File: src/rtl/dfa_ram_port_arbiter.sv
// ============================================================================
// Module   : dfa_ram_port_arbiter
// Brief    : Two-requester arbiter for the lookahead data RAM. Independent
//            round-robin write/read channels, read returns steered by a tag
//            pipeline. Optional build macro DFA_ARB_FIXED_PRIORITY_EN
//            selects fixed priority (m0 wins) on both channels.
// Revision : 1.0 - initial release
// ============================================================================
`default_nettype none

module dfa_ram_port_arbiter #(
    parameter int ADDR_WIDTH   = 1,
    parameter int DATA_WIDTH   = 8,
    parameter int READ_LATENCY = 1
) (
    input  logic                  clk,
    input  logic                  reset_n,
    input  logic [ADDR_WIDTH-1:0] m0_address,
    input  logic [DATA_WIDTH-1:0] m0_writedata,
    input  logic                  m0_write,
    input  logic                  m0_read,
    output logic                  m0_waitrequest,
    output logic [DATA_WIDTH-1:0] m0_readdata,
    output logic                  m0_readdatavalid,
    input  logic [ADDR_WIDTH-1:0] m1_address,
    input  logic [DATA_WIDTH-1:0] m1_writedata,
    input  logic                  m1_write,
    input  logic                  m1_read,
    output logic                  m1_waitrequest,
    output logic [DATA_WIDTH-1:0] m1_readdata,
    output logic                  m1_readdatavalid,
    output logic [ADDR_WIDTH-1:0] ram_wr_address,
    output logic [DATA_WIDTH-1:0] ram_wr_writedata,
    output logic                  ram_wr_write,
    input  logic                  ram_wr_waitrequest,
    output logic [ADDR_WIDTH-1:0] ram_rd_address,
    input  logic [DATA_WIDTH-1:0] ram_rd_readdata
);

    localparam int LAST_STAGE = READ_LATENCY - 1;

    // Reset is folded into the gate so requesters see waitrequest while held in reset.
    logic gate;
    logic wr_req0, wr_req1, rd_req0, rd_req1;
    logic wr_gnt0, wr_gnt1, rd_gnt0, rd_gnt1, rd_gnt;

    assign gate    = ram_wr_waitrequest | ~reset_n;
    assign wr_req0 = m0_write & ~gate;
    assign wr_req1 = m1_write & ~gate;
    // A simultaneous write+read from one requester is treated as a write only.
    assign rd_req0 = m0_read & ~m0_write & ~gate;
    assign rd_req1 = m1_read & ~m1_write & ~gate;

`ifdef DFA_ARB_FIXED_PRIORITY_EN
    assign wr_gnt1 = wr_req1 & ~wr_req0;
    assign rd_gnt1 = rd_req1 & ~rd_req0;
`else
    // Pointer holds the id of the requester that has priority on the next contention.
    logic wr_ptr_q, wr_ptr_d, rd_ptr_q, rd_ptr_d;

    assign wr_gnt1 = wr_req1 & (~wr_req0 | wr_ptr_q);
    assign rd_gnt1 = rd_req1 & (~rd_req0 | rd_ptr_q);

    always_comb begin
        wr_ptr_d = wr_ptr_q;
        rd_ptr_d = rd_ptr_q;
        if (wr_gnt0)      wr_ptr_d = 1'b1;
        else if (wr_gnt1) wr_ptr_d = 1'b0;
        if (rd_gnt0)      rd_ptr_d = 1'b1;
        else if (rd_gnt1) rd_ptr_d = 1'b0;
    end

    always_ff @(posedge clk or negedge reset_n) begin
        if (!reset_n) begin
            wr_ptr_q <= 1'b0;
            rd_ptr_q <= 1'b0;
        end else begin
            wr_ptr_q <= wr_ptr_d;
            rd_ptr_q <= rd_ptr_d;
        end
    end
`endif

    assign wr_gnt0 = wr_req0 & ~wr_gnt1;
    assign rd_gnt0 = rd_req0 & ~rd_gnt1;
    assign rd_gnt  = rd_gnt0 | rd_gnt1;

    assign ram_wr_write     = wr_gnt0 | wr_gnt1;
    assign ram_wr_address   = wr_gnt1 ? m1_address   : m0_address;
    assign ram_wr_writedata = wr_gnt1 ? m1_writedata : m0_writedata;

    assign m0_waitrequest = m0_write ? ~wr_gnt0 : (m0_read & ~rd_gnt0);
    assign m1_waitrequest = m1_write ? ~wr_gnt1 : (m1_read & ~rd_gnt1);

    // Read address and tag pipeline state.
    logic [ADDR_WIDTH-1:0]   rd_addr_q, rd_addr_d;
    logic [READ_LATENCY-1:0] tag_vld_q, tag_vld_d;
    logic [READ_LATENCY-1:0] tag_id_q,  tag_id_d;

    always_comb begin
        rd_addr_d = rd_addr_q;
        if (rd_gnt) rd_addr_d = rd_gnt1 ? m1_address : m0_address;
        tag_vld_d    = tag_vld_q;
        tag_id_d     = tag_id_q;
        tag_vld_d[0] = rd_gnt;
        tag_id_d[0]  = rd_gnt1;
        for (int i = 1; i < READ_LATENCY; i++) begin
            tag_vld_d[i] = tag_vld_q[i-1];
            tag_id_d[i]  = tag_id_q[i-1];
        end
    end

    always_ff @(posedge clk or negedge reset_n) begin
        if (!reset_n) begin
            rd_addr_q <= '0;
            tag_vld_q <= '0;
            tag_id_q  <= '0;
        end else begin
            rd_addr_q <= rd_addr_d;
            tag_vld_q <= tag_vld_d;
            tag_id_q  <= tag_id_d;
        end
    end

    assign ram_rd_address = rd_gnt ? rd_addr_d : rd_addr_q;

    assign m0_readdata      = ram_rd_readdata;
    assign m1_readdata      = ram_rd_readdata;
    assign m0_readdatavalid = tag_vld_q[LAST_STAGE] & ~tag_id_q[LAST_STAGE];
    assign m1_readdatavalid = tag_vld_q[LAST_STAGE] &  tag_id_q[LAST_STAGE];

endmodule

`default_nettype wire

File: config.mk
export PLATFORM = ihp-sg13g2
export DESIGN_NAME = dfa_ram_port_arbiter
export DESIGN_NICKNAME = d
export VERILOG_FILES = /design/src/rtl/dfa_ram_port_arbiter.sv
export SDC_FILE = /design/constraint.sdc
export NUM_CORES = 1
export LEC_CHECK = 0
export BUFFER_PORTS_ARGS = -buffer_cell sg13g2_buf_2
export CORE_AREA = 20 20 83 86
export CTS_CLUSTER_DIAMETER = 100
export DETAILED_ROUTE_END_ITERATION = 7
export DIE_AREA = 0 0 103 106
export PLACE_DENSITY = 0.63
export SLEW_MARGIN = 20
export SYNTH_ARGS = -nofsm -noshare
export SYNTH_HDL_FRONTEND = slang
export SYNTH_SLANG_ARGS = --single-unit
File: constraint.sdc
create_clock -name clk -period 1.7 [get_ports clk]
set_input_delay 0.34 -clock clk [delete_from_list [all_inputs] [get_ports clk]]
set_output_delay 0.34 -clock clk [all_outputs]
set_load 0.05 [all_outputs]
==> impl_metrics.env, run 1 <==
export IMPL_grt_usage=0.0324
export IMPL_grt_overflow=0
export IMPL_dieArea_um2=10900
export IMPL_grt_max_degree=9
export IMPL_clk_pin_slew_ns=0.03
export IMPL_netlist_area_um2=813
export IMPL_viasPerCell=5.19
export IMPL_rows=16
export IMPL_globalplace_congestion=0.624
export IMPL_max_slew_margin=0.952
export IMPL_cts_buffers_inserted=3
export IMPL_drive_above_1_share=0.523
export IMPL_cts_setup_buffers=0
export IMPL_synth_common_cells="buf_1, mux2_1, o21ai_1"
export IMPL_synth_most_common_cell="buf_1"
export IMPL_finalCritPeriodShare=0.938
export IMPL_antenna_found_initial=0
export IMPL_cts_path_max_buffers=2
export IMPL_slowest_stage="mux2_1"
export IMPL_ys_types=15
export IMPL_hold_viol_final=0
export IMPL_drt_total_wl_um=2480
export IMPL_critPathCaptureType="output port"
export IMPL_skew_ns=0.0000188
export IMPL_die_w_um=103
export IMPL_ant_nets=0
export IMPL_cts_root_buffer="buf_2"
export IMPL_synth_top_area_frac=0.301
export IMPL_peakVddDrop_mv=0.911
export IMPL_setup_violations=0
export IMPL_drt_initial_drc_count=26
export IMPL_die_h_um=106
export IMPL_nWellTaps=0
export IMPL_crit_fanout=8
export IMPL_yosysSeqAreaShare=0.301
export IMPL_cts_sinks=5
export IMPL_p_per_area_nw_per_um2=361
export IMPL_tightestPinTransition_ns=0.121
export IMPL_yosys_warnings=1
export IMPL_drv_slew=0
export IMPL_pre_cts_slack_ns=0.0960
export IMPL_maxCapViolCount=0
export IMPL_status="finished, final reports clean"
export IMPL_initial_utilization=0.215
export IMPL_finalWorstSetupSlack_ns=0.105
export IMPL_crit_chain="buf_2 -> nor2b_1 -> and3_1 -> buf_2 -> mux2_1 -> buf_2"
export IMPL_cp_arrival_ns=1.25
export IMPL_synth_nets=92
export IMPL_setup_tns_ns=0
export IMPL_p_leak_nw=170
export IMPL_grt_setup_unrepaired="false"
export IMPL_clock_latency_ns=0.14
export IMPL_hold_path_class="reg -> reg"
export IMPL_area_delta_synth_final_pct=32.6
export IMPL_path_class="in -> out"
export IMPL_port_buffers=39
export IMPL_avgSynthCellArea_um2=13.8
export IMPL_drc=0
export IMPL_ys_top_cells_by_area="dfrbpq_1, mux2_1, buf_1, o21ai_1, nand2b_2"
export IMPL_vias=446
export IMPL_synth_cells=59
export IMPL_antenna_cells=0
export IMPL_fin_nets=120
export IMPL_drv_fanout=0
export IMPL_pin_count=64
export IMPL_core_um2=3770
export IMPL_cts_resized=0
export IMPL_cts_hold_buf=0
export IMPL_fmax_ghz=0.627
export IMPL_cts_tree="built"
export IMPL_firstDrtPassIters=2
export IMPL_crit_required_ns=1.36
export IMPL_cp_slowest_stage_delay_ns=0.19
export IMPL_avgRoutedWirePerCell_um=28.8
export IMPL_dp_hpwl_um=2220
export IMPL_synth_top_flop_cell="dfrbpq_1"
export IMPL_critPathMostFrequentCell="buf_2"
export IMPL_start_kind="input port"
export IMPL_grt_pass1_vias=525
export IMPL_h_tree_depth=1
export IMPL_grt_pass1_wl_um=3730
export IMPL_synth_seq_cells=5
export IMPL_synth_top_cell_by_area="dfrbpq_1"
export IMPL_fin_crit_ns=1.59
-- path summary, 6_finish.rpt --
check	to	start	cells past startpoint	slack [ns]
max in group asynchronous	wr_ptr_q	reset_n	1	1.25
min in group asynchronous	tag_id_q	reset_n	1	0.43
min reg2reg	wr_ptr_q	wr_ptr_q	2	0.31
max	ram_wr_writedata[7]	reset_n	6	0.11
max reg2reg	rd_addr_q	rd_ptr_q	3	0.95
min	wr_ptr_q	wr_ptr_q	2	0.31
-- report_power, final --
group | switching [mW] | total (mW) | internal [mW]
Combinational | 0.0785 | 0.133 | 0.0542
Clock | 0.0269 | 0.0633 | 0.0363
Sequential | 0.00909 | 0.193 | 0.184
Total | 0.114 | 0.389 | 0.275
-- cell families (layout without fill, tap and decap cells) --
family                 count (synthesis)  count (layout)  share of synthesized area
AOI/OAI and AO/OA                     11              11                      0.123
buffers and inverters                 19              46                      0.174
DFF                                    5               5                      0.301
muxes                                 11              11                      0.246
and+or+nand+nor                       13              13                      0.156
-- placed cells by master, fill, tap and decap left out --
master / Yosys / layout
buf_2: 0 / 43
mux2_1: 11 / 11
o21ai_1: 8 / 8
dfrbpq_1: 5 / 5
nor2b_1: 3 / 3
inv_1: 2 / 3
a21oi_1: 3 / 3
nand2b_2: 2 / 2
nand2_1: 2 / 2
and2_1: 2 / 2
nand2b_1: 1 / 1
and3_1: 1 / 1
nor2_1: 1 / 1
or2_1: 1 / 1
-- metal layers --
layer	vias to the layer above	wire [um]	GRT usage
Metal1	240	-	-
Metal2	190	1270	0.0745
Metal3	16	1160	0.0550
Metal4	0	39	0.00322
Metal5	-	0	0
-- through the flow --
step / instances / power [mW] / utilization / area, um^2 / hold slack, ns
floorplan: 59 / 0.318 / - / 813 / 0.277
global placement: 82 / 0.327 / 0.277 / 1050 / 0.302
detailed placement: 82 / 0.329 / 0.277 / 1050 / 0.303
CTS: 86 / 0.393 / 0.286 / 1080 / 0.313
global route: 86 / 0.408 / 0.286 / 1080 / 0.355
finish: 86 / 0.389 / 0.286 / 1080 / 0.315
-- sequential cells by signal, indices dropped and copies added, names as in the netlist --
| register | flops |
|---|---|
| wr_ptr_q | 1 |
| rd_addr_q | 1 |
| tag_vld_q | 1 |
| rd_ptr_q | 1 |
| tag_id_q | 1 |
-- area by class of cell --
type | instances | area (um^2)
fill | 283 | 2700
timing repair buffer | 40 | 363
inverter | 2 | 10.9
clock inverter | 1 | 5.44
multi-input combinational | 35 | 426
clock buffer | 3 | 27.2
sequential | 5 | 245
-- critical path: cells and delay by family --
family        cells  cell delay (ns)
buf+inv           3             0.41
simple gates      2             0.32
mux               1             0.19
Note: power is estimated with default switching activity, not from simulation.
==> inputs of run 2 (changes only) <==
CAP_MARGIN = 20   (was not set)
SLEW_MARGIN = not set   (was 20)
clock period = 1.5 ns   (was 1.7 ns; I/O delays follow)
==> impl_metrics.env, run 2 (same netlist as run 1, synthesis figures left out) <==
export IMPL_cts_setup_buffers=0
export IMPL_critPathCaptureType="output port"
export IMPL_drv_slew=0
export IMPL_antenna_cells=0
export IMPL_pre_cts_slack_ns=0.0695
export IMPL_drv_fanout=0
export IMPL_setup_violations=0
export IMPL_initial_utilization=0.215
export IMPL_place_area_um2=1070
export IMPL_cts_root_buffer="buf_2"
export IMPL_firstDrtPassIters=4
export IMPL_die_h_um=106
export IMPL_cts_buffers_inserted=3
export IMPL_clk_pin_slew_ns=0.03
export IMPL_drt_initial_drc_count=27
export IMPL_grt_max_degree=9
export IMPL_skew_ns=0.000139
export IMPL_max_slew_margin=0.952
export IMPL_p_clk_frac=0.162
export IMPL_cts_path_max_buffers=2
export IMPL_p_per_area_nw_per_um2=402
export IMPL_status="finished, final reports clean"
export IMPL_core_um2=3770
export IMPL_cp_slowest_stage_delay_ns=0.19
export IMPL_pin_count=64
export IMPL_crit_required_ns=1.20
export IMPL_wl_metal3_um=1130
export IMPL_fin_crit_ns=1.43
export IMPL_switching_share=0.291
export IMPL_final_cell_mix="buf_2, mux2_1, o21ai_1"
export IMPL_drc=0
export IMPL_fin_nets=121
export IMPL_cts_hold_buf=0
export IMPL_hold_path_class="reg -> reg"
export IMPL_die_w_um=103
export IMPL_vias=452
export IMPL_finalCritPeriodShare=0.955
export IMPL_avgRoutedWirePerCell_um=27.8
export IMPL_critPathTopFamily="buffers and inverters"
export IMPL_rows=16
export IMPL_path_class="in -> out"
export IMPL_maxCapViolCount=0
export IMPL_critPathMostFrequentCell="buf_2"
export IMPL_combPwrFrac=0.345
export IMPL_drt_total_wl_um=2420
export IMPL_seq_power_share=0.493
export IMPL_finalWorstSetupSlack_ns=0.0674
export IMPL_grt_pass1_vias=518
export IMPL_nWellTaps=0
export IMPL_design_area_um2=1100
export IMPL_grt_setup_unrepaired="false"
export IMPL_setup_tns_ns=0
export IMPL_dieArea_um2=10900
export IMPL_cts_sinks=5
export IMPL_ant_nets=0
export IMPL_peakVddDrop_mv=2.19
export IMPL_highest_layer="Metal4"
export IMPL_cp_arrival_ns=1.13
export IMPL_dp_hpwl_um=2180
export IMPL_fmax_ghz=0.698
export IMPL_hold_viol_final=0
export IMPL_grt_usage=0.0323
export IMPL_grt_overflow=0
export IMPL_viasPerCell=5.20
export IMPL_metal2Wirelength_um=1250
export IMPL_cts_tree="built"
export IMPL_clock_latency_ns=0.14
export IMPL_tightestPinTransition_ns=0.121
export IMPL_start_kind="input port"
export IMPL_metal4WireLength_um=46
export IMPL_crit_fanout=8
export IMPL_p_leak_nw=172
export IMPL_slowest_stage="and3_1"
export IMPL_postLayoutCoreUtil=0.291
export IMPL_drive_above_1_share=0.517
export IMPL_cts_resized=0
export IMPL_h_tree_depth=1
export IMPL_grt_pass1_wl_um=3640
export IMPL_antenna_found_initial=0
export IMPL_p_sw_uw=129
export IMPL_cp_num_buf_inv=3
export IMPL_crit_chain="buf_2 -> nor2b_1 -> and3_1 -> buf_8 -> mux2_1 -> buf_2"
export IMPL_area_delta_synth_final_pct=35.3
export IMPL_layout_commonest_cell="buf_2"
export IMPL_p_int_uw=313
export IMPL_globalplace_congestion=0.624
export IMPL_port_buffers=39
==> run 2: area by class of cell <==
| type | count | area [um^2] |
|---|---|---|
| fillers | 272 | 2670 |
| multi-input cells | 35 | 426 |
| repair buffers | 41 | 385 |
| flip-flops and latches | 5 | 245 |
| clock buffers | 3 | 27.2 |
| inverters | 2 | 10.9 |
| clock inverters | 1 | 5.44 |
==> run 2: worst register-to-register path: stages, from the launching register on <==
cell and delay (ns):
dfrbpq_1 0.21, o21ai_1 0.09, nor2_1 0.10, mux2_1 0.19
==> run 2: metrics by stage <==
step / power, mW / hold WS, ns / cells
after global placement: 0.373 / 0.303 / 83
after detailed placement: 0.375 / 0.309 / 83
final: 0.442 / 0.317 / 87
after CTS: 0.447 / 0.319 / 87
after floorplan: 0.361 / 0.277 / 59
after global routing: 0.463 / 0.339 / 87
==> run 2: power groups by stage <==
| stage | clock [mW] | sequential (mW) | combinational (mW) |
|---|---|---|---|
| final | 0.0716 | 0.218 | 0.152 |
| after detailed placement | 0 | 0.221 | 0.154 |
| after floorplan | 0 | 0.217 | 0.144 |
| after CTS | 0.0737 | 0.219 | 0.154 |
| after global routing | 0.0795 | 0.221 | 0.163 |
| after global placement | 0 | 0.220 | 0.153 |
==> run 2: worst paths after layout <==
kind,from,endpoint,slack [ns],cells after the start
setup / recovery,reset_n,ram_wr_writedata[2],0.07,6
hold / removal,rd_ptr_q,rd_ptr_q,0.32,1
setup reg to reg,rd_ptr_q,rd_addr_q,0.79,3
hold reg to reg,rd_ptr_q,rd_ptr_q,0.32,1
max in group asynchronous,reset_n,tag_id_q,1.00,2
min in group asynchronous,reset_n,rd_ptr_q,0.36,1
==> run 2: layer usage <==
layer   vias up  global-route usage
Metal1      241                   -
Metal2      191              0.0768
Metal3       20              0.0530
Metal4        0             0.00322
Metal5        -                   0
==> inputs of run 3 (changes only) <==
clock period = 1.53 ns   (was 1.5 ns; I/O delays follow)
==> impl_metrics.env, run 3 (same netlist as run 1, synthesis figures left out) <==
export IMPL_finalWorstSetupSlack_ns=0.0946
export IMPL_antenna_found_initial=0
export IMPL_h_tree_depth=1
export IMPL_firstDrtPassIters=3
export IMPL_critPathMostFrequentCell="buf_2"
export IMPL_die_h_um=106
export IMPL_grt_overflow=0
export IMPL_cts_setup_buffers=0
export IMPL_setup_violations=0
export IMPL_viasPerCell=5.15
export IMPL_rows=16
export IMPL_place_area_um2=1070
export IMPL_crit_chain="buf_2 -> nor2b_1 -> and3_1 -> buf_8 -> mux2_1 -> buf_2"
export IMPL_clock_latency_ns=0.14
export IMPL_globalplace_congestion=0.624
export IMPL_max_slew_margin=0.952
export IMPL_fillerInstances=267
export IMPL_start_kind="input port"
export IMPL_path_class="in -> out"
export IMPL_clk_pin_slew_ns=0.03
export IMPL_antenna_cells=0
export IMPL_dp_hpwl_um=2220
export IMPL_cp_num_buf_inv=3
export IMPL_cts_path_max_buffers=2
export IMPL_cts_hold_buf=0
export IMPL_p_per_area_nw_per_um2=395
export IMPL_seqCellArea_um2=245
export IMPL_port_buffers=39
export IMPL_hold_viol_final=0
export IMPL_dieArea_um2=10900
export IMPL_numPlacedInstances=83
export IMPL_pre_cts_slack_ns=0.0852
export IMPL_core_um2=3770
export IMPL_layout_commonest_cell="buf_2"
export IMPL_grt_setup_unrepaired="false"
export IMPL_critPathTopFamily="buffers and inverters"
export IMPL_avgRoutedWirePerCell_um=28.4
export IMPL_pin_count=64
export IMPL_finalPower_uw=434
export IMPL_design_area_um2=1100
export IMPL_setup_tns_ns=0
export IMPL_cp_slowest_stage_delay_ns=0.19
export IMPL_peakVddDrop_mv=1.73
export IMPL_hold_path_class="reg -> reg"
export IMPL_drive_above_1_share=0.517
export IMPL_grt_pass1_vias=503
export IMPL_skew_ns=0.000623
export IMPL_crit_fanout=8
export IMPL_cts_tree="built"
export IMPL_drc=0
export IMPL_cp_arrival_ns=1.13
export IMPL_drt_total_wl_um=2470
export IMPL_critPathCaptureType="output port"
export IMPL_status="finished, final reports clean"
export IMPL_grt_usage=0.0325
export IMPL_crit_required_ns=1.22
export IMPL_cts_root_buffer="buf_2"
export IMPL_grt_pass1_wl_um=3610
export IMPL_cts_sinks=5
export IMPL_area_delta_synth_final_pct=35.3
export IMPL_vias=448
export IMPL_cts_resized=0
export IMPL_ant_nets=0
export IMPL_fmax_ghz=0.697
export IMPL_nWellTaps=0
export IMPL_p_leak_nw=172
export IMPL_stdcell_count=87
export IMPL_initial_utilization=0.215
export IMPL_fin_crit_ns=1.44
export IMPL_drv_slew=0
export IMPL_fin_nets=121
export IMPL_multiInputGateArea_um2=426
export IMPL_maxCapViolCount=0
export IMPL_die_w_um=103
export IMPL_final_cell_mix="buf_2, mux2_1, o21ai_1"
export IMPL_slowest_stage="and3_1"
export IMPL_drt_initial_drc_count=34
export IMPL_finalCritPeriodShare=0.938
export IMPL_tightestPinTransition_ns=0.121
export IMPL_cts_buffers_inserted=3
export IMPL_grt_max_degree=9
export IMPL_drv_fanout=0
[run 3: cell counts in the layout (fill, tap and decap cells not counted)]
Identical to the previous run, type by type.
[run 3: area by class of cell]
class	instances	area share
Multi-Input combinational cell	35	0.388
Timing Repair Buffer	41	0.350
Sequential cell	5	0.223
Clock buffer	3	0.0248
Inverter	2	0.00990
Clock inverter	1	0.00495
[run 3: through the flow]
| step | util | hold WS, ns |
|---|---|---|
| after global routing | 0.291 | 0.332 |
| after detailed placement | 0.283 | 0.309 |
| after CTS | 0.291 | 0.319 |
| final | 0.291 | 0.314 |
| after floorplan | - | 0.277 |
| after global placement | 0.283 | 0.303 |
[run 3: path summary, 6_finish.rpt]
path	start	end	slack (ns)	cells after the start
setup reg to reg	rd_ptr_q	rd_addr_q	0.82	3
max in group asynchronous	reset_n	tag_id_q	1.03	2
min in group asynchronous	reset_n	wr_ptr_q	0.36	1
hold reg to reg	wr_ptr_q	wr_ptr_q	0.31	2
hold / removal	wr_ptr_q	wr_ptr_q	0.31	2
setup / recovery	reset_n	ram_wr_writedata[2]	0.09	6
[run 3: worst reg2reg max path: stages (launching register included)]
cell and delay, ns:
dfrbpq_1 0.21, o21ai_1 0.09, nor2_1 0.10, mux2_1 0.19
[run 3: routing by layer]
| metal | up-vias | wire length, um | track usage |
|---|---|---|---|
| Metal1 | 241 | - | - |
| Metal2 | 191 | 1310 | 0.0795 |
| Metal3 | 16 | 1120 | 0.0517 |
| Metal4 | 0 | 39 | 0.00322 |
| Metal5 | - | 0 | 0 |
[run 3: where the power goes]
part,internal [mW],switching (mW)
logic,0.0622,0.0873
registers,0.205,0.00909
clock network,0.0403,0.0308
total,0.307,0.127
